Note: the PDK is modified. The flow below ran on ASAP7 with modified .lib files, in which the cells' delays, pin capacitances and power were randomly rescaled. The results are therefore not those of the original ASAP7. The other PDK files (.lef, .gds, wire RC) are unchanged.

**config.mk**
```make
export PLATFORM = asap7
export DESIGN_NAME = alu_share_arbiter
export DESIGN_NICKNAME = d
export VERILOG_FILES = /design/src/rtl/alu_share_arbiter.sv
export SDC_FILE = /design/constraint.sdc
export NUM_CORES = 1
export LEC_CHECK = 0
export BC_NLDM_LIB_FILES = /design/modified/asap7sc7p5t_AO_RVT_FF_nldm_211120.lib /design/modified/asap7sc7p5t_INVBUF_RVT_FF_nldm_220122.lib /design/modified/asap7sc7p5t_OA_RVT_FF_nldm_211120.lib /design/modified/asap7sc7p5t_SIMPLE_RVT_FF_nldm_211120.lib /design/modified/asap7sc7p5t_SEQ_RVT_FF_nldm_220123.lib
export BUFFER_PORTS_ARGS = -buffer_cell BUFx2_ASAP7_75t_R
export CAP_MARGIN = 20
export CORE_MARGIN = 1
export CORE_UTILIZATION = 56
export CORNER = BC
export CTS_CLUSTER_SIZE = 28
export DETAILED_ROUTE_END_ITERATION = 12
export PLACE_DENSITY_LB_ADDON = 0.1
export SETUP_SLACK_MARGIN = 40.0
export SKIP_LAST_GASP = 1
export SYNTH_ARGS = -nofsm -noshare
export SYNTH_HDL_FRONTEND = slang
export SYNTH_SLANG_ARGS = --single-unit
export TNS_END_PERCENT = 5
```
**constraint.sdc**
```tcl
# times in ps, capacitances in fF
create_clock -name clk -period 350 [get_ports clk]
set_input_delay 0 -clock clk [delete_from_list [all_inputs] [get_ports clk]]
set_output_delay 0 -clock clk [all_outputs]
set_load 2 [all_outputs]
```
**src/rtl/alu_share_arbiter.sv**
```systemverilog
// alu_share_arbiter: round-robin arbiter that time-shares one external
// combinational ALU (behind a 2:1 operand/cntrl mux bank) between two
// requesters. The mux select is held for WAIT_CYCLES so the mux and ALU
// paths settle. The result and flags are then registered and returned on a
// single response channel.
//
// Handshake: a response transfers on a rising edge where rsp_valid && rsp_ready.
// Once rsp_valid is high, rsp_id/rsp_result/rsp_flags hold stable until that
// transfer. rsp_valid never drops without a transfer, except on reset.
// Requesters hold reqN_valid and their operands until the reqN_ack pulse.
module alu_share_arbiter #(
  parameter int WIDTH       = 64,
  parameter int WAIT_CYCLES = 2    // legal range 1..15
) (
  input  logic             clk,
  input  logic             reset,
  input  logic             req0_valid,
  input  logic             req1_valid,
  output logic             req0_ack,
  output logic             req1_ack,
  output logic             alu_sel,
  output logic             busy,
  input  logic [WIDTH-1:0] alu_result,
  input  logic [3:0]       alu_flags,
  output logic             rsp_valid,
  input  logic             rsp_ready,
  output logic             rsp_id,
  output logic [WIDTH-1:0] rsp_result,
  output logic [3:0]       rsp_flags,
  output logic [1:0]       dbg_state
);

  typedef enum logic [1:0] {
    IDLE   = 2'd0,
    SETTLE = 2'd1,
    HOLD   = 2'd2
  } state_t;

  localparam logic [3:0] CNT_INIT = 4'(WAIT_CYCLES - 1);

  state_t           r_state;
  logic [3:0]       r_cnt;
  logic             r_last_grant;
  logic             r_alu_sel;
  logic             r_busy;
  logic             r_req0_ack;
  logic             r_req1_ack;
  logic             r_rsp_valid;
  logic             r_rsp_id;
  logic [WIDTH-1:0] r_rsp_result;
  logic [3:0]       r_rsp_flags;

  logic             w_any_valid;
  logic             w_grant;

  // Round-robin pick: a lone requester wins outright, a tie goes to the
  // requester that was not served last.
  always_comb begin
    w_any_valid = req0_valid | req1_valid;
    w_grant     = 1'b0;
    if (req0_valid && req1_valid) begin
      w_grant = ~r_last_grant;
    end else begin
      w_grant = req1_valid;
    end
  end

  // Arbitration FSM with registered outputs; ack pulses self-clear each cycle.
  always_ff @(posedge clk or posedge reset) begin
    if (reset) begin
      r_state      <= IDLE;
      r_cnt        <= 4'd0;
      r_last_grant <= 1'b1;
      r_alu_sel    <= 1'b0;
      r_busy       <= 1'b0;
      r_req0_ack   <= 1'b0;
      r_req1_ack   <= 1'b0;
      r_rsp_valid  <= 1'b0;
      r_rsp_id     <= 1'b0;
      r_rsp_result <= '0;
      r_rsp_flags  <= 4'd0;
    end else begin
      r_req0_ack <= 1'b0;
      r_req1_ack <= 1'b0;
      case (r_state)
        IDLE: begin
          if (w_any_valid) begin
            r_alu_sel <= w_grant;
            r_cnt     <= CNT_INIT;
            r_busy    <= 1'b1;
            r_state   <= SETTLE;
          end
        end
        SETTLE: begin
          // alu_sel is deliberately untouched here so the mux path stays put.
          if (r_cnt != 4'd0) begin
            r_cnt <= r_cnt - 4'd1;
          end else begin
            r_rsp_result <= alu_result;
            r_rsp_flags  <= alu_flags;
            r_rsp_id     <= r_alu_sel;
            r_rsp_valid  <= 1'b1;
            r_req0_ack   <= ~r_alu_sel;
            r_req1_ack   <= r_alu_sel;
            r_last_grant <= r_alu_sel;
            r_state      <= HOLD;
          end
        end
        HOLD: begin
          // No arbitration here; a waiting requester is picked up in IDLE.
          if (r_rsp_valid && rsp_ready) begin
            r_rsp_valid <= 1'b0;
            r_busy      <= 1'b0;
            r_state     <= IDLE;
          end
        end
        default: begin
          r_busy  <= 1'b0;
          r_state <= IDLE;
        end
      endcase
    end
  end

  assign req0_ack   = r_req0_ack;
  assign req1_ack   = r_req1_ack;
  assign alu_sel    = r_alu_sel;
  assign busy       = r_busy;
  assign rsp_valid  = r_rsp_valid;
  assign rsp_id     = r_rsp_id;
  assign rsp_result = r_rsp_result;
  assign rsp_flags  = r_rsp_flags;
  assign dbg_state  = r_state;

endmodule
```
**asap7_excerpts/config.mk**
```make
# Excerpt of asap7/config.mk
# The design's config.mk overrides what is set with ?=.
export DONT_USE_CELLS          = *x1p*_ASAP7* *xp*_ASAP7*
export DONT_USE_CELLS          += SDF* ICG*
export IO_PLACER_H             ?= M4
export IO_PLACER_V             ?= M5
export MIN_ROUTING_LAYER       ?= M2
export MIN_CLK_ROUTING_LAYER   ?= M4
export MAX_ROUTING_LAYER       ?= M7
```
**asap7_excerpts/tech.lef**
```lef
# Excerpt of asap7/lef/asap7_tech_1x_201209.lef
LAYER M1
  TYPE ROUTING ;
  DIRECTION VERTICAL ;
  PITCH 0.036 ;
  WIDTH 0.018 ;
END M1
LAYER M2
  TYPE ROUTING ;
  DIRECTION HORIZONTAL ;
  WIDTH 0.018 ;
  PITCH 0.045 0.036 ;
END M2
LAYER M3
  TYPE ROUTING ;
  DIRECTION VERTICAL ;
  PITCH 0.036 ;
  WIDTH 0.018 ;
END M3
LAYER M4
  TYPE ROUTING ;
  DIRECTION HORIZONTAL ;
  PITCH 0.048 ;
  WIDTH 0.024 ;
END M4
LAYER M5
  TYPE ROUTING ;
  DIRECTION VERTICAL ;
  PITCH 0.048 ;
  WIDTH 0.024 ;
END M5
LAYER M6
  TYPE ROUTING ;
  DIRECTION HORIZONTAL ;
  PITCH 0.064 ;
  WIDTH 0.032 ;
END M6
LAYER M7
  TYPE ROUTING ;
  DIRECTION VERTICAL ;
  PITCH 0.064 ;
  WIDTH 0.032 ;
  TYPE ROUTING ;
  DIRECTION VERTICAL ;
END M7
# Excerpt of asap7/lef/asap7sc7p5t_28_R_1x_220121a.lef
SITE asap7sc7p5t
  CLASS CORE ;
  SIZE 0.054 BY 0.270 ;
END asap7sc7p5t
```
**asap7_excerpts/setRC.tcl**
```tcl
# Excerpt of asap7/setRC.tcl
# kohm/um and fF/um, for estimates until the routed wires are extracted.
set_layer_rc -layer M2 -resistance 4.62311E-02 -capacitance 1.84542E-01
set_layer_rc -layer M3 -resistance 3.63251E-02 -capacitance 1.53955E-01
set_layer_rc -layer M4 -resistance 2.03083E-02 -capacitance 1.89434E-01
set_layer_rc -layer M5 -resistance 1.93005E-02 -capacitance 1.71593E-01
set_layer_rc -layer M6 -resistance 1.18619E-02 -capacitance 1.76146E-01
set_layer_rc -layer M7 -resistance 1.25311E-02 -capacitance 1.47030E-01
set_wire_rc -signal -resistance 3.23151E-02 -capacitance 1.73323E-01
set_wire_rc -clock -resistance 5.13971E-02 -capacitance 1.44549E-01
```
**asap7_excerpts/modified/cells.lib**
```liberty
/* modified .lib: these are not the original PDK's values */
/* Excerpt of the modified library that the flow read. It holds, for a selection of cell families,
   the type with the most total area after synthesis of the first run. It also covers part of the
   worst setup path after synthesis of the first run. Some of that path's arcs have their delay
   table, with only the index points near the path's slews and loads. The other tables are samples,
   cut to their first index points. Units and nominal conditions, the same in each file, are given
   once. Everything else is left out. */
/* /design/modified/asap7sc7p5t_AO_RVT_FF_nldm_211120.lib (modified) */
library (asap7sc7p5t_AO_RVT_FF_nldm_211120) {
  delay_model : table_lookup;
  capacitive_load_unit (1,ff);
  leakage_power_unit : "1pW";
  time_unit : "1ps";
  voltage_unit : "1V";
  input_threshold_pct_fall : 50;
  input_threshold_pct_rise : 50;
  nom_voltage : 0.77;
  output_threshold_pct_fall : 50;
  output_threshold_pct_rise : 50;
  slew_lower_threshold_pct_fall : 10;
  slew_lower_threshold_pct_rise : 10;
  slew_upper_threshold_pct_fall : 90;
  slew_upper_threshold_pct_rise : 90;
  lu_table_template (delay_template_7x7_x1) {
    variable_1 : input_net_transition;
    variable_2 : total_output_net_capacitance;
  }
  cell (AOI211x1_ASAP7_75t_R) {
    area : 0.17496;
    leakage_power () {
      value : 109.684;
    }
    pin (Y) {
      direction : output;
      function : "(!A1 * !B * !C) + (!A2 * !B * !C)";
      timing () {
        related_pin : "A1";
        timing_sense : negative_unate;
        timing_type : combinational;
        cell_rise (delay_template_7x7_x1) {
          index_1 ("5, 10, 20");
          index_2 ("0.72, 1.44");
          values ( \
            "8.47145, 10.8962", \
            "9.39611, 11.832", \
            "10.7606, 13.3747" \
          );
        }
      }
    }
    pin (A1) {
      direction : input;
      capacitance : 0.824193;
    }
    pin (A2) {
      direction : input;
      capacitance : 0.8973;
    }
    pin (B) {
      direction : input;
      capacitance : 0.877566;
    }
    pin (C) {
      direction : input;
      capacitance : 0.953712;
    }
  }
}
/* /design/modified/asap7sc7p5t_INVBUF_RVT_FF_nldm_220122.lib (modified) */
library (asap7sc7p5t_INVBUF_RVT_FF_nldm_211120) {
  lu_table_template (delay_template_7x7_x1) {
    variable_1 : input_net_transition;
    variable_2 : total_output_net_capacitance;
  }
  cell (BUFx2_ASAP7_75t_R) {
    area : 0.0729;
    leakage_power () {
      value : 160.91;
    }
    pin (Y) {
      direction : output;
      function : "A";
    }
    pin (A) {
      direction : input;
      capacitance : 0.536649;
    }
  }
  cell (BUFx3_ASAP7_75t_R) {
    area : 0.08748;
    pin (Y) {
      direction : output;
      function : "A";
      timing () {
        related_pin : "A";
        timing_sense : positive_unate;
        timing_type : combinational;
        cell_rise (delay_template_7x7_x1) {
          index_1 ("10, 20");
          index_2 ("2.88, 5.76, 11.52");
          values ( \
            "7.83213, 9.36213, 12.1749", \
            "9.27235, 10.809, 13.599" \
          );
        }
      }
    }
    pin (A) {
      direction : input;
      capacitance : 0.644967;
    }
  }
  cell (INVx1_ASAP7_75t_R) {
    area : 0.04374;
    leakage_power () {
      value : 50.8813;
    }
    pin (Y) {
      direction : output;
      function : "!A";
      timing () {
        related_pin : "A";
        timing_sense : negative_unate;
        timing_type : combinational;
        cell_rise (delay_template_7x7_x1) {
          index_1 ("5, 10, 20");
          index_2 ("0.72, 1.44");
          values ( \
            "4.11845, 5.68443", \
            "5.29046, 7.01793", \
            "6.94907, 9.24368" \
          );
        }
      }
    }
    pin (A) {
      direction : input;
      capacitance : 0.799948;
    }
  }
}
/* /design/modified/asap7sc7p5t_OA_RVT_FF_nldm_211120.lib (modified) */
library (asap7sc7p5t_OA_RVT_FF_nldm_211120) {
  lu_table_template (delay_template_7x7_x1) {
    variable_1 : input_net_transition;
    variable_2 : total_output_net_capacitance;
  }
  power_lut_template (power_template_7x7_x1) {
    variable_1 : input_transition_time;
    variable_2 : total_output_net_capacitance;
  }
  cell (OA21x2_ASAP7_75t_R) {
    area : 0.10206;
    leakage_power () {
      value : 129.048;
    }
    pin (Y) {
      direction : output;
      function : "(A1 * B) + (A2 * B)";
      timing () {
        related_pin : "A2";
        timing_sense : positive_unate;
        timing_type : combinational;
        cell_rise (delay_template_7x7_x1) {
          index_1 ("5, 10, 20");
          index_2 ("1.44, 2.88, 5.76");
          values ( \
            "12.0193, 14.0254, 17.4785", \
            "13.1082, 15.114, 18.5632", \
            "15.2619, 17.2624, 20.7132" \
          );
        }
      }
      internal_power () {
        related_pin : "B";
        when : "(!A1 * A2)";
        rise_power (power_template_7x7_x1) {
          index_1 ("5, 10");
          index_2 ("1.44, 2.88");
          values ( \
            "0.185724, 0.194319", \
            "0.180677, 0.188702" \
          );
        }
      }
    }
    pin (A1) {
      direction : input;
      capacitance : 0.494686;
    }
    pin (A2) {
      direction : input;
      capacitance : 0.518792;
    }
    pin (B) {
      direction : input;
      capacitance : 0.509057;
    }
  }
}
/* /design/modified/asap7sc7p5t_SIMPLE_RVT_FF_nldm_211120.lib (modified) */
library (asap7sc7p5t_SIMPLE_RVT_FF_nldm_250407) {
  lu_table_template (delay_template_7x7) {
    variable_1 : input_net_transition;
    variable_2 : total_output_net_capacitance;
  }
  power_lut_template (power_template_7x7) {
    variable_1 : input_transition_time;
    variable_2 : total_output_net_capacitance;
  }
  cell (AND4x1_ASAP7_75t_R) {
    area : 0.10206;
    cell_leakage_power : 69.9763;
    leakage_power () {
      value : 69.9763;
    }
    pin (Y) {
      direction : output;
      function : "(A * B * C * D)";
      timing () {
        related_pin : "C";
        timing_sense : positive_unate;
        timing_type : combinational;
        cell_rise (delay_template_7x7) {
          index_1 ("20, 40");
          index_2 ("0.72, 1.44");
          values ( \
            "12.6449, 14.2005", \
            "13.8321, 15.4376" \
          );
        }
      }
    }
    pin (A) {
      direction : input;
      capacitance : 0.729925;
    }
    pin (B) {
      direction : input;
      capacitance : 0.681383;
    }
    pin (C) {
      direction : input;
      capacitance : 0.679443;
    }
    pin (D) {
      direction : input;
      capacitance : 0.699362;
    }
  }
  cell (NAND2x2_ASAP7_75t_R) {
    area : 0.1458;
    cell_leakage_power : 169.415;
    leakage_power () {
      value : 169.415;
    }
    pin (Y) {
      direction : output;
      function : "(!A) + (!B)";
      timing () {
        related_pin : "A";
        timing_sense : negative_unate;
        timing_type : combinational;
        cell_rise (delay_template_7x7) {
          index_1 ("5, 10, 20");
          index_2 ("1.44, 2.88, 5.76");
          values ( \
            "4.54432, 5.73472, 8.04542", \
            "5.51569, 6.71331, 9.03874", \
            "7.21287, 8.64639, 11.0725" \
          );
        }
      }
    }
    pin (A) {
      direction : input;
      capacitance : 1.99414;
    }
    pin (B) {
      direction : input;
      capacitance : 2.11067;
    }
  }
  cell (NOR3x1_ASAP7_75t_R) {
    area : 0.16038;
    cell_leakage_power : 49.9413;
    leakage_power () {
      value : 49.9413;
    }
    pin (Y) {
      direction : output;
      function : "(!A * !B * !C)";
      timing () {
        related_pin : "A";
        timing_sense : negative_unate;
        timing_type : combinational;
        cell_rise (delay_template_7x7) {
          index_1 ("5, 10, 20");
          index_2 ("0.72, 1.44, 2.88");
          values ( \
            "4.06044, 5.30973, 7.71144", \
            "4.88511, 6.15114, 8.5596", \
            "5.927, 7.59357, 10.3555" \
          );
        }
      }
    }
    pin (A) {
      direction : input;
      capacitance : 1.11948;
    }
    pin (B) {
      direction : input;
      capacitance : 1.08926;
    }
    pin (C) {
      direction : input;
      capacitance : 1.05862;
    }
  }
  cell (OR5x1_ASAP7_75t_R) {
    area : 0.11664;
    cell_leakage_power : 75.0222;
    leakage_power () {
      value : 75.0222;
    }
    pin (Y) {
      direction : output;
      function : "(A) + (B) + (C) + (D) + (E)";
      timing () {
        related_pin : "A";
        timing_sense : positive_unate;
        timing_type : combinational;
        cell_rise (delay_template_7x7) {
          index_1 ("5, 10");
          index_2 ("0.72, 1.44, 2.88");
          values ( \
            "8.98761, 10.5934, 13.5074", \
            "10.1265, 11.732, 14.6531" \
          );
        }
      }
      internal_power () {
        related_pin : "E";
        rise_power (power_template_7x7) {
          index_1 ("5, 10");
          index_2 ("0.72, 1.44");
          values ( \
            "0.294527, 0.302778", \
            "0.295421, 0.303188" \
          );
        }
      }
    }
    pin (A) {
      direction : input;
      capacitance : 0.635421;
    }
    pin (B) {
      direction : input;
      capacitance : 0.585175;
    }
    pin (C) {
      direction : input;
      capacitance : 0.582931;
    }
    pin (D) {
      direction : input;
      capacitance : 0.583386;
    }
    pin (E) {
      direction : input;
      capacitance : 0.629047;
    }
  }
  cell (TIEHIx1_ASAP7_75t_R) {
    area : 0.04374;
    cell_leakage_power : 1.52213;
    leakage_power () {
      value : 1.52213;
    }
    pin (H) {
      direction : output;
      function : "1";
    }
  }
}
/* /design/modified/asap7sc7p5t_SEQ_RVT_FF_nldm_220123.lib (modified) */
library (asap7sc7p5t_SEQ_RVT_FF_nldm_220123) {
  lu_table_template (delay_template_7x7) {
    variable_1 : input_net_transition;
    variable_2 : total_output_net_capacitance;
  }
  power_lut_template (passive_power_template_7x1) {
    variable_1 : input_transition_time;
  }
  cell (DFFASRHQNx1_ASAP7_75t_R) {
    area : 0.37908;
    leakage_power () {
      value : 242.152;
    }
    pin (QN) {
      direction : output;
      function : "IQN";
      timing () {
        related_pin : "CLK";
        timing_sense : non_unate;
        timing_type : rising_edge;
        cell_rise (delay_template_7x7) {
          index_1 ("5, 10, 20");
          index_2 ("2.88, 5.76");
          values ( \
            "27.7832, 33.59", \
            "28.7, 34.5056", \
            "30.3247, 36.1321" \
          );
        }
      }
    }
    pin (CLK) {
      direction : input;
      capacitance : 0.548436;
      internal_power () {
        when : "(!D * !RESETN * !SETN * !QN)";
        rise_power (passive_power_template_7x1) {
          index_1 ("5, 10");
          values ( \
            "0.270945, 0.267025" \
          );
        }
      }
    }
    pin (D) {
      direction : input;
      capacitance : 0.679538;
    }
    pin (RESETN) {
      direction : input;
      capacitance : 0.875171;
    }
    pin (SETN) {
      direction : input;
      capacitance : 1.26926;
    }
    ff (IQN,IQNN) {
      clear : "!SETN";
      clocked_on : "CLK";
      next_state : "!D";
      preset : "!RESETN";
    }
  }
}
```
The following results are with the modified .lib, not the original.
# The excerpt's cells in the synthesized netlist of the first run

Cells by type:

| cell type                     | count | area of all instances (µm²) |
|---|---|---|
| DFFASRHQNx1                   | 81    | 30.705 |
| OR5x1                         | 68    | 7.932 |
| OA21x2                        | 69    | 7.042 |
| INVx1                         | 81    | 3.543 |
| BUFx2                         | 29    | 2.114 |
| BUFx3                         | 8     | 0.700 |
| AND4x1                        | 6     | 0.612 |
| AOI211x1                      | 2     | 0.350 |
| NAND2x2                       | 2     | 0.292 |
| NOR3x1                        | 1     | 0.160 |
| TIEHIx1                       | 1     | 0.044 |
| types not in the excerpt (14) | 29    | 2.829 |
| total                         | 377   | 56.323 |

# Worst setup path after synthesis of the first run, arc by arc

OpenSTA, ideal clock, no wires.

Path kind: reg2reg
Clock arrival at the launching flip-flop: 0.0 ps

Arc by arc:

| cell type   | timing arc | edges        | slew at the input (ps) | output load (fF) | cell delay (ps) |
|---|---|---|---|---|---|
| DFFASRHQNx1 | CLK to QN  | rise to rise | 0.0                    | 5.71             | 32.6 |
| AND4x1      | C to Y     | rise to rise | 26.1                   | 1.42             | 14.5 |
| AND3x2      | C to Y     | rise to rise | 8.0                    | 4.51             | 14.6 |
| BUFx3       | A to Y     | rise to rise | 10.5                   | 5.31             | 9.2 |
| OA21x2      | A2 to Y    | rise to rise | 7.3                    | 0.68             | 11.5 |

Arrival: 82.3 ps
Required time: 341.3 ps
Slack: 259.0 ps

The following results are with the modified .lib, not the original.
==> results of run 1 <==
stage by stage:
step	hold WS, ps	utilization, %	instances	area (um^2)
finish	0.434	77.9	718	75.7
CTS	0.00191	77.6	713	75.3
floorplan	7.69	-	457	59.8
global placement	15.8	71.9	640	69.9
detailed placement	15.6	71.9	640	69.9
global route	0.0147	77.9	718	75.7
where the power goes:
part	switching [mW]	leakage (nW)	internal (mW)
clock network	0.130	1.53	0.0566
registers	0.0699	12.5	0.493
logic	0.506	35.7	0.425
registers in the layout, summed over array words and instances, names as in the netlist:
name          flops
rsp_result       64
r_cnt             4
rsp_flags         4
dbg_state         2
alu_sel           1
busy              1
r_last_grant      1
req0_ack          1
req1_ack          1
rsp_id            1
rsp_valid         1
placed cells by master (no fill, tap or decap), drive strengths merged:
cell	instances
AND2	3
AOI211	2
AOI21	3
DFFASRHQN	81
OR5	68
AO32	1
OR2	3
NAND2	4
OR3	3
AND3	3
AND5	1
OA211	3
AND4	6
AO21	3
BUF	224
INV	86
NOR3	1
OA21	69
OR4	1
TIEHI	81
layout make-up:
cell class                 instances  share of cell area [%]
clock buffer                      12                    1.27
clock inverter                     4                   0.443
inverter                          82                    4.78
multi-input combinational        174                    25.0
sequential                        81                    40.6
tap                               72                    2.77
tie                               81                    4.68
timing repair buffer             212                    20.5
critical path: cells and delay by family, from the launching register on:
| kind | cells | cell delay [ps] |
|---|---|---|
| DFF | 1 | 44 |
| and+or+nand+nor | 1 | 42 |
| buffers and inverters | 1 | 39 |
| AOI/OAI and AO/OA | 1 | 11 |
worst min-delay path by stage:
stage,cells past startpoint,slack [ps],to,from
final,3,0.4,rsp_result[25],alu_result[25]
after global routing,3,0.01,rsp_result[60],alu_result[60]
after CTS,3,0.002,rsp_result[27],alu_result[27]
after detailed placement,3,16,alu_sel,req0_valid
after global placement,3,16,alu_sel,req0_valid
after floorplan,2,8,alu_sel,req0_valid
metal layers:
metal	track usage, %	vias up	wire length, um
M7	0	-	0
M6	0	0	0
M5	5.22	0	90
M4	3.58	93	162
M3	20.9	438	633
M2	24.7	2552	438
M1	-	1775	-
kinds of logic (layout without fill, tap and decap cells):
kind of cell           after synthesis  count (layout)
and+or+nand+nor                     93              93
other                                1              81
AOI/OAI and AO/OA                   81              81
DFF                                 81              81
buffers and inverters              121             310
repair_timing:
action | in CTS | in global routing
endpoints found under the setup margin | 0 | 0
setup buffers | 0 | 0
hold buffers | 57 | 5
hold endpoints to repair | 57 | 5
==> summary.md, run 1 <==
| Metric | Value |
|---|---|
| Sequential area share after synthesis | a little over half |
| XOR/XNOR Fraction of Synth Area | 0% |
| Yosys warnings | 1 |
| Multi-input logic area | 18.9 um^2 |
| Tmin final | 199 ps |
| DR iter-0 viols | 105 |
| Top fanout value on the critical path | 73 |
| Worst-path clk slew | 16 ps |
| Residual DRC | 0 |
| Share of the synthesized area in the top cell type | 54.5% |
| H-tree level count | 3 |
| Cell Area, Synth | 56.3 um^2 |
| Crit. End Element | register |
| Worst Hold Class | in -> reg |
| GRT overflow | 0 |
| Final WL | ~1.3 mm |
| Global-route wire length before repair | 2.12 mm |
| CP cell instances | INVx2 -> OR5x1 -> OA21x2 |
| Total GRT Usage | 11.0% |
| Core Area | 97.1 um^2 |
| Drt pass-1 iters | 4 |
| Fin nets | 714 |
| Netlist cell types | 25 |
| Power Density | 22200 nW/um^2 |
| Compound-gate portion of the synthesized area | 15.0% |
| Antenna Cells | 0 |
| Post-CTS Resized | 0 |
| CP arrival | between 200 and 250 ps |
| Main flop type after synthesis | DFFASRHQNx1 |
| Simple logic cell fraction of the synthesized area | 18.6% |
| Final Cycle Share | 56.9% |
| Syn avg cell area | between 0.1 and 0.15 um^2 |
| HPWL Detailed | 806 um |
| Filler cells | 463 |
| Largest family of logic cells by synthesized area | simple AND/OR/NAND/NOR gates |
| Setup TNS | 0 ps |
| Total power | 1.68 mW |
| Largest net degree at the start of global routing | 77 |
| Status | completed |
| Slew at the pin closest to its max-slew limit | 229 ps |
| PnR worst setup slack | 151 ps |
| Synthesized-area fraction occupied by adder cells | 0% |
| Chip width | roughly 12 um |
| Antenna-violating nets left | 0 |
| Die area | 145 um^2 |
| Clock skew | between 2 and 2.5 ps |
| Vias per inst | 6.77 |
| Async set or reset register ratio after synthesis | 100% |
| Clk Latency, worst-skew pair | 24 ps |
| Initial Utilization | roughly 58% |
| Slowest cell on crit path | DFFASRHQNx1 |
| Share of cells above drive strength 1 | 48.1% |
| Startpoint class of the critical path | register |
| Achievable frequency | approximately 5000 MHz |
| Crit. Startpoint | dbg_state[1] |
| Post-synth top cells | DFFASRHQNx1, INVx1, OA21x2 |
| # rows | 36 |
| Area leader, netlist | DFFASRHQNx1 |
| Setup CP Type | reg -> reg |
| # IOs | 149 |
| Sequential Area | 30.7 um^2 |
| DIE HEIGHT | 12.0 um |
| Mapped Cells | 377 |
| DP Worst Slack | ~190 ps |
| CTS max path bufs | 2 |
| Vias | 4858 |
| Crit path to | rsp_result[62] |
| WL/cell | 1.84 um |
| Slew HR | 28.5% |
| Sink Count | 81 |
| Hold Vio Cnt, Final | 0 |
| Worst Reg-to-Reg Cells | 3 |
| Flop2flop setup slack | about 150 ps |
| CTS tree | built |
| Slew Limit Fails | 0 |
| Vias in the first global route | 4431 |
| R2r startpoint | dbg_state[1] |
| RSZ-0062 raised after global routing | no |
| Leakage Power | about 50 nW |
| GPL Wtd Cong | 0.535 |
| Critical Path Max Stage Delay | ~44 ps |
| Final setup violation count | 0 |
| CTS Buf Count | 9 |
| IO Port Bufs | around 150 |
| Clock root buffer | BUFx2 |
| Max-cap viol count | 0 |
| Reg-to-reg endpoint | rsp_result[62] |
| CP required | 370 ps |
| Area delta synth->final | 34.4% |
| Maximum vdd drop | ~7.2 mV |
| Post-synthesis register bit count | 81 |
| Top cells by area, synth | DFFASRHQNx1, OR5x1, OA21x2 |
Power figures use the tool's default switching activity.
==> run 2, diff against run 1 <==
--- a/config.mk
+++ b/config.mk
@@ -9,7 +9,7 @@
 export BUFFER_PORTS_ARGS = -buffer_cell BUFx2_ASAP7_75t_R
 export CAP_MARGIN = 20
 export CORE_MARGIN = 1
-export CORE_UTILIZATION = 56
+export CORE_UTILIZATION = 52
 export CORNER = BC
 export CTS_CLUSTER_SIZE = 28
 export DETAILED_ROUTE_END_ITERATION = 12
==> constraint.sdc (replaced) <==
# times in ps, capacitances in fF
create_clock -name clk -period 200 [get_ports clk]
set_input_delay 0 -clock clk [delete_from_list [all_inputs] [get_ports clk]]
set_output_delay 0 -clock clk [all_outputs]
set_load 2 [all_outputs]
The following results are with the modified .lib, not the original.
==> summary.md, run 2 (synthesis gave the netlist of run 1 again) <==
| Metric | Value |
|---|---|
| Status | completed |
| Die area | 154 um^2 |
| Power Density | 38200 nW/um^2 |
| Post-CTS Resized | 0 |
| Total power | between 2 and 3 mW |
| GPL Wtd Cong | 0.540 |
| DIE HEIGHT | 12.4 um |
| Setup Fix Bufs, Post-CTS | 0 |
| R2r startpoint | dbg_state[0] |
| WL/cell | 1.80 um |
| CP top delay family | simple AND/OR/NAND/NOR gates |
| Share of cells above drive strength 1 | 49.2% |
| Antenna Cells | 0 |
| Slew at the pin closest to its max-slew limit | 121 ps |
| CTS tree | built |
| Switching Fraction | 41.4% |
| Drt pass-1 iters | 4 |
| Achievable frequency | 6810 MHz |
| Clock power share | 11.0% |
| Slowest cell on crit path | AND3x2 |
| Fin nets | 728 |
| CTS max path bufs | 2 |
| CP arrival | 162 ps |
| Total GRT Usage | 10.4% |
| Placed Area | roughly 70 um^2 |
| Slew HR | 62.1% |
| Clock root buffer | BUFx2 |
| Setup TNS | 0 ps |
| Vias per inst | about 6.6 |
| Clock skew | 2.34 ps |
| Final Core Density | 72.3% |
| Max-cap viol count | 0 |
| Worst-path clk slew | ~16 ps |
| # IOs | 149 |
| IO Port Bufs | 148 |
| Slew Limit Fails | 0 |
| Minimum hold slack | 0.639 ps |
| Vias in the first global route | 4488 |
| Core Area | 106 um^2 |
| # rows | 38 |
| Most frequent cells in the layout | BUFx2, DFFASRHQNx1, TIEHIx1 |
| Antenna-violating nets left | 0 |
| Clk Latency, worst-skew pair | roughly 24 ps |
| CP cell instances | INVx1 -> AND3x2 -> OA21x2 |
| Chip width | 12.4 um |
| Most common cell after layout, fill and taps aside | BUFx2 |
| M2 WL | 434 um |
| Crit. End Element | register |
| DR iter-0 viols | approximately 110 |
| Vias | a little under 5000 |
| Final instance area | 76.9 um^2 |
| Setup CP Type | reg -> reg |
| Area delta synth->final | 36.6% |
| CTS Buf Count | 9 |
| Leakage Power | 51.2 nW |
| Seq pwr share | approximately 34% |
| Global-route wire length before repair | 2.07 mm |
| CP required | 215 ps |
| Critical Path Max Stage Delay | approximately 38 ps |
| Startpoint class of the critical path | register |
| Worst path buffer plus inverter count | 1 |
| HPWL Detailed | 851 um |
| Worst Hold Class | in -> async |
| Sink Count | 81 |
| Initial Utilization | 52.9% |
| GRT overflow | 0 |
| Hold Vio Cnt, Final | 0 |
| Gate power share | 55.4% |
| Final WL | 1.32 mm |
| Final Cycle Share | 73.5% |
| Max reg flops | 64 |
| H-tree level count | 3 |
| Tmin final | 147 ps |
| Routed M3 length | around 630 um |
| RSZ-0062 raised after global routing | no |
| Final setup violation count | 0 |
| Top fanout value on the critical path | 70 |
| Internal | 1.72 mW |
| Residual DRC | 0 |
| Sw power | 1.22 mW |
| Crit. Startpoint | dbg_state[0] |
| Largest net degree at the start of global routing | 77 |
| Maximum vdd drop | 13.0 mV |
| M4 WL | 173 um |
run 2: routing by layer:
metal,vias up,track usage [%],share of wire (%)
M1,1803,-,-
M2,2541,22.7,33
M3,406,20.5,48
M4,93,3.95,13
M5,0,4.38,6.2
M6,0,0,0
M7,-,0,0
run 2: layout make-up:
class                   instances  area [um^2]
multi-input cells             174         18.9
clock inverters                 2        0.131
inverters                      82         3.62
tie cells                      81         3.54
fillers                       581         29.5
repair buffers                226         16.6
well taps                      76         2.22
flip-flops and latches         81         30.7
clock buffers                  14         1.21
run 2: tightest hold or removal path: cells and delay by family:
family,cells,cell delay [ps]
buffers and inverters,4,37
run 2: worst paths after layout:
check	slack (ps)	depth (start not counted)	endpoint
max reg2reg	53	3	rsp_result[54]
min reg2reg	25	1	r_last_grant
min	0.6	4	rsp_result[18]
min in group clk	1	3	rsp_result[14]
max in group asynchronous	156	5	rsp_result[35]
max	53	3	rsp_result[54]
run 2: stage by stage:
step,setup WS (ps),cells
4_1_cts,68.2,727
3_5_place_dp,69.2,648
3_3_place_gp,70.9,648
5_1_grt,42.0,736
2_1_floorplan,109,457
6_report,53.1,736
run 2: repair_timing:
action / CTS / global route
hold buffers: 63 / 9
endpoints found under the setup margin: 0 / 0
endpoints found under the hold margin: 80 / 9
run 2: power groups by stage:
stage	registers [mW]	clock network (mW)	logic, mW
floorplan	0.982	0	1.26
global placement	0.994	0	1.58
detailed placement	0.998	0	1.59
CTS	0.986	0.326	1.63
global route	0.998	0.342	1.70
finish	0.986	0.324	1.63
==> run 3, diff against run 2 <==
--- a/config.mk
+++ b/config.mk
@@ -9,7 +9,7 @@
 export BUFFER_PORTS_ARGS = -buffer_cell BUFx2_ASAP7_75t_R
 export CAP_MARGIN = 20
 export CORE_MARGIN = 1
-export CORE_UTILIZATION = 52
+export CORE_UTILIZATION = 47
 export CORNER = BC
 export CTS_CLUSTER_SIZE = 28
 export DETAILED_ROUTE_END_ITERATION = 12
==> constraint.sdc (replaced) <==
# times in ps, capacitances in fF
create_clock -name clk -period 120 [get_ports clk]
set_input_delay 0 -clock clk [delete_from_list [all_inputs] [get_ports clk]]
set_output_delay 0 -clock clk [all_outputs]
set_load 2 [all_outputs]
The following results are with the modified .lib, not the original.
==> summary.md, run 3 (synthesis gave the netlist of run 1 again) <==
| Metric | Value |
|---|---|
| Initial Utilization | 47.8% |
| Status | completed |
| IO Port Bufs | 148 |
| Hold EP | rsp_result[13] |
| Tmin final | 97.3 ps |
| Most common cell after layout, fill and taps aside | BUFx2 |
| DIE HEIGHT | ~13 um |
| CTS max path bufs | 2 |
| Slew Limit Fails | 0 |
| Finished Layout Cells | 779 |
| Setup TNS | 0 ps |
| Core Area | between 100 and 150 um^2 |
| Slew at the pin closest to its max-slew limit | roughly 63 ps |
| Top fanout value on the critical path | 40 |
| Vias in the first global route | a little under 5000 |
| Worst Reg-to-Reg Cells | 4 |
| DR iter-0 viols | between 60 and 70 |
| Largest net degree at the start of global routing | 44 |
| Maximum vdd drop | 33.3 mV |
| Crit. End Element | register |
| CP required | 141 ps |
| Share of cells above drive strength 1 | 52.2% |
| Leakage Power | approximately 61 nW |
| Chip width | 12.9 um |
| Flop2flop setup slack | 23 ps |
| HPWL Detailed | 955 um |
| M2 WL | 469 um |
| RSZ-0062 raised after global routing | yes |
| Vias | about 5000 |
| Clock skew | 1.51 ps |
| Final Cycle Share | 81.1% |
| Residual DRC | 0 |
| Clock root buffer | BUFx4 |
| Reg-to-reg endpoint | rsp_flags[3] |
| Sink Count | a little over 80 |
| Global-route wire length before repair | 2.22 mm |
| H-tree level count | 3 |
| Achievable frequency | 10300 MHz |
| # rows | 40 |
| Max-cap viol count | 0 |
| Routed M3 length | between 600 and 700 um |
| CTS tree | built |
| Worst Hold Depth | 3 |
| GPL Wtd Cong | 0.552 |
| Drt pass-1 iters | 4 |
| Multi-input logic area | 19.3 um^2 |
| Cell count after placement | 667 |
| Filler cells | 648 |
| Setup CP Type | reg -> reg |
| Hold Vio Cnt, Final | 0 |
| Final WL | around 1.4 mm |
| Final setup violation count | 0 |
| Antenna-violating nets left | 0 |
| # IOs | 149 |
| Fin nets | between 700 and 800 |
| Max reg flops | 64 |
| Startpoint class of the critical path | register |
| R2r startpoint | dbg_state[0] |
| Die area | 168 um^2 |
| CTS Buf Count | 9 |
| Area delta synth->final | 45.9% |
| Worst Hold Class | in -> reg |
| Most frequent cells in the layout | BUFx2, DFFASRHQNx1, TIEHIx1 |
| Worst-path clk slew | ~10 ps |
| Power Density | 64800 nW/um^2 |
| WL/cell | 1.83 um |
| Vias per inst | approximately 6.5 |
| Worst Hold Launch | alu_result[13] |
| Slew HR | 80.5% |
| CP arrival | 118 ps |
| Clk Latency, worst-skew pair | 24 ps |
| Antenna Cells | 0 |
| GRT overflow | 0 |
| Sequential Area | 30.7 um^2 |
| M4 WL | 185 um |
| Total GRT Usage | 10.3% |
==> run 3: power breakdown <==
group          switching (mW)  internal [mW]
sequential              0.176           1.44
clock                   0.376          0.204
combinational            1.61           1.52
==> run 3: layout make-up <==
class	instances	area share (%)
Inverter	82	4.42
Clock buffer	10	1.26
Sequential cell	81	37.4
Multi-Input combinational cell	176	23.5
Clock inverter	6	0.479
Timing Repair Buffer	263	25.8
Tap cell	80	2.84
Tie cell	81	4.31
==> run 3: per-layer routing <==
metal  share of wire, %  track usage [%]  up-vias
M1                    -                -     1884
M2                   33             21.3     2717
M3                   49             20.9      393
M4                   13             4.74       98
M5                  5.1             3.83        0
M6                    0                0        0
M7                    0                0        -
==> run 3: timing repair <==
item,CTS,global route
gates cloned,4,2
setup buffers,14,1
hold buffers,74,1
pin swaps,4,7
endpoints found under the setup margin,82,82
endpoints found under the hold margin,99,1
gates resized for setup,17,6
==> run 3: critical path, stage by stage (launching register included) <==
cell and delay (ps):
DFFASRHQNx1 23, BUFx3 8, BUFx4f 9, OR5x1 27, OA21x2 10
==> run 3: worst max path at each step <==
stage | from | to | slack, ps | cells after the start
after floorplan | r_cnt[0] | rsp_id | 30 | 4
after global placement | r_cnt[1] | rsp_result[52] | 19 | 4
after detailed placement | r_cnt[1] | rsp_result[49] | 18 | 4
after CTS | r_cnt[1] | rsp_result[37] | 27 | 5
after global routing | r_cnt[0] | rsp_result[45] | 24 | 5
final | dbg_state[0] | rsp_flags[3] | 23 | 4
==> run 3: metrics by stage <==
| step | cell area, um^2 | hold WS (ps) | utilization [%] | setup slack, ps | power [mW] |
|---|---|---|---|---|---|
| 3_3_place_gp | 72.3 | 5.15 | 61.3 | 19.5 | 4.42 |
| 5_1_grt | 82.2 | 0.220 | 69.8 | 23.6 | 5.52 |
| 2_1_floorplan | 60.0 | 7.69 | - | 29.7 | 3.75 |
| 6_report | 82.2 | 1.32 | 69.8 | 22.7 | 5.33 |
| 3_5_place_dp | 72.3 | 5.14 | 61.3 | 18.0 | 4.44 |
| 4_1_cts | 81.7 | 0.00826 | 69.3 | 27.4 | 5.30 |
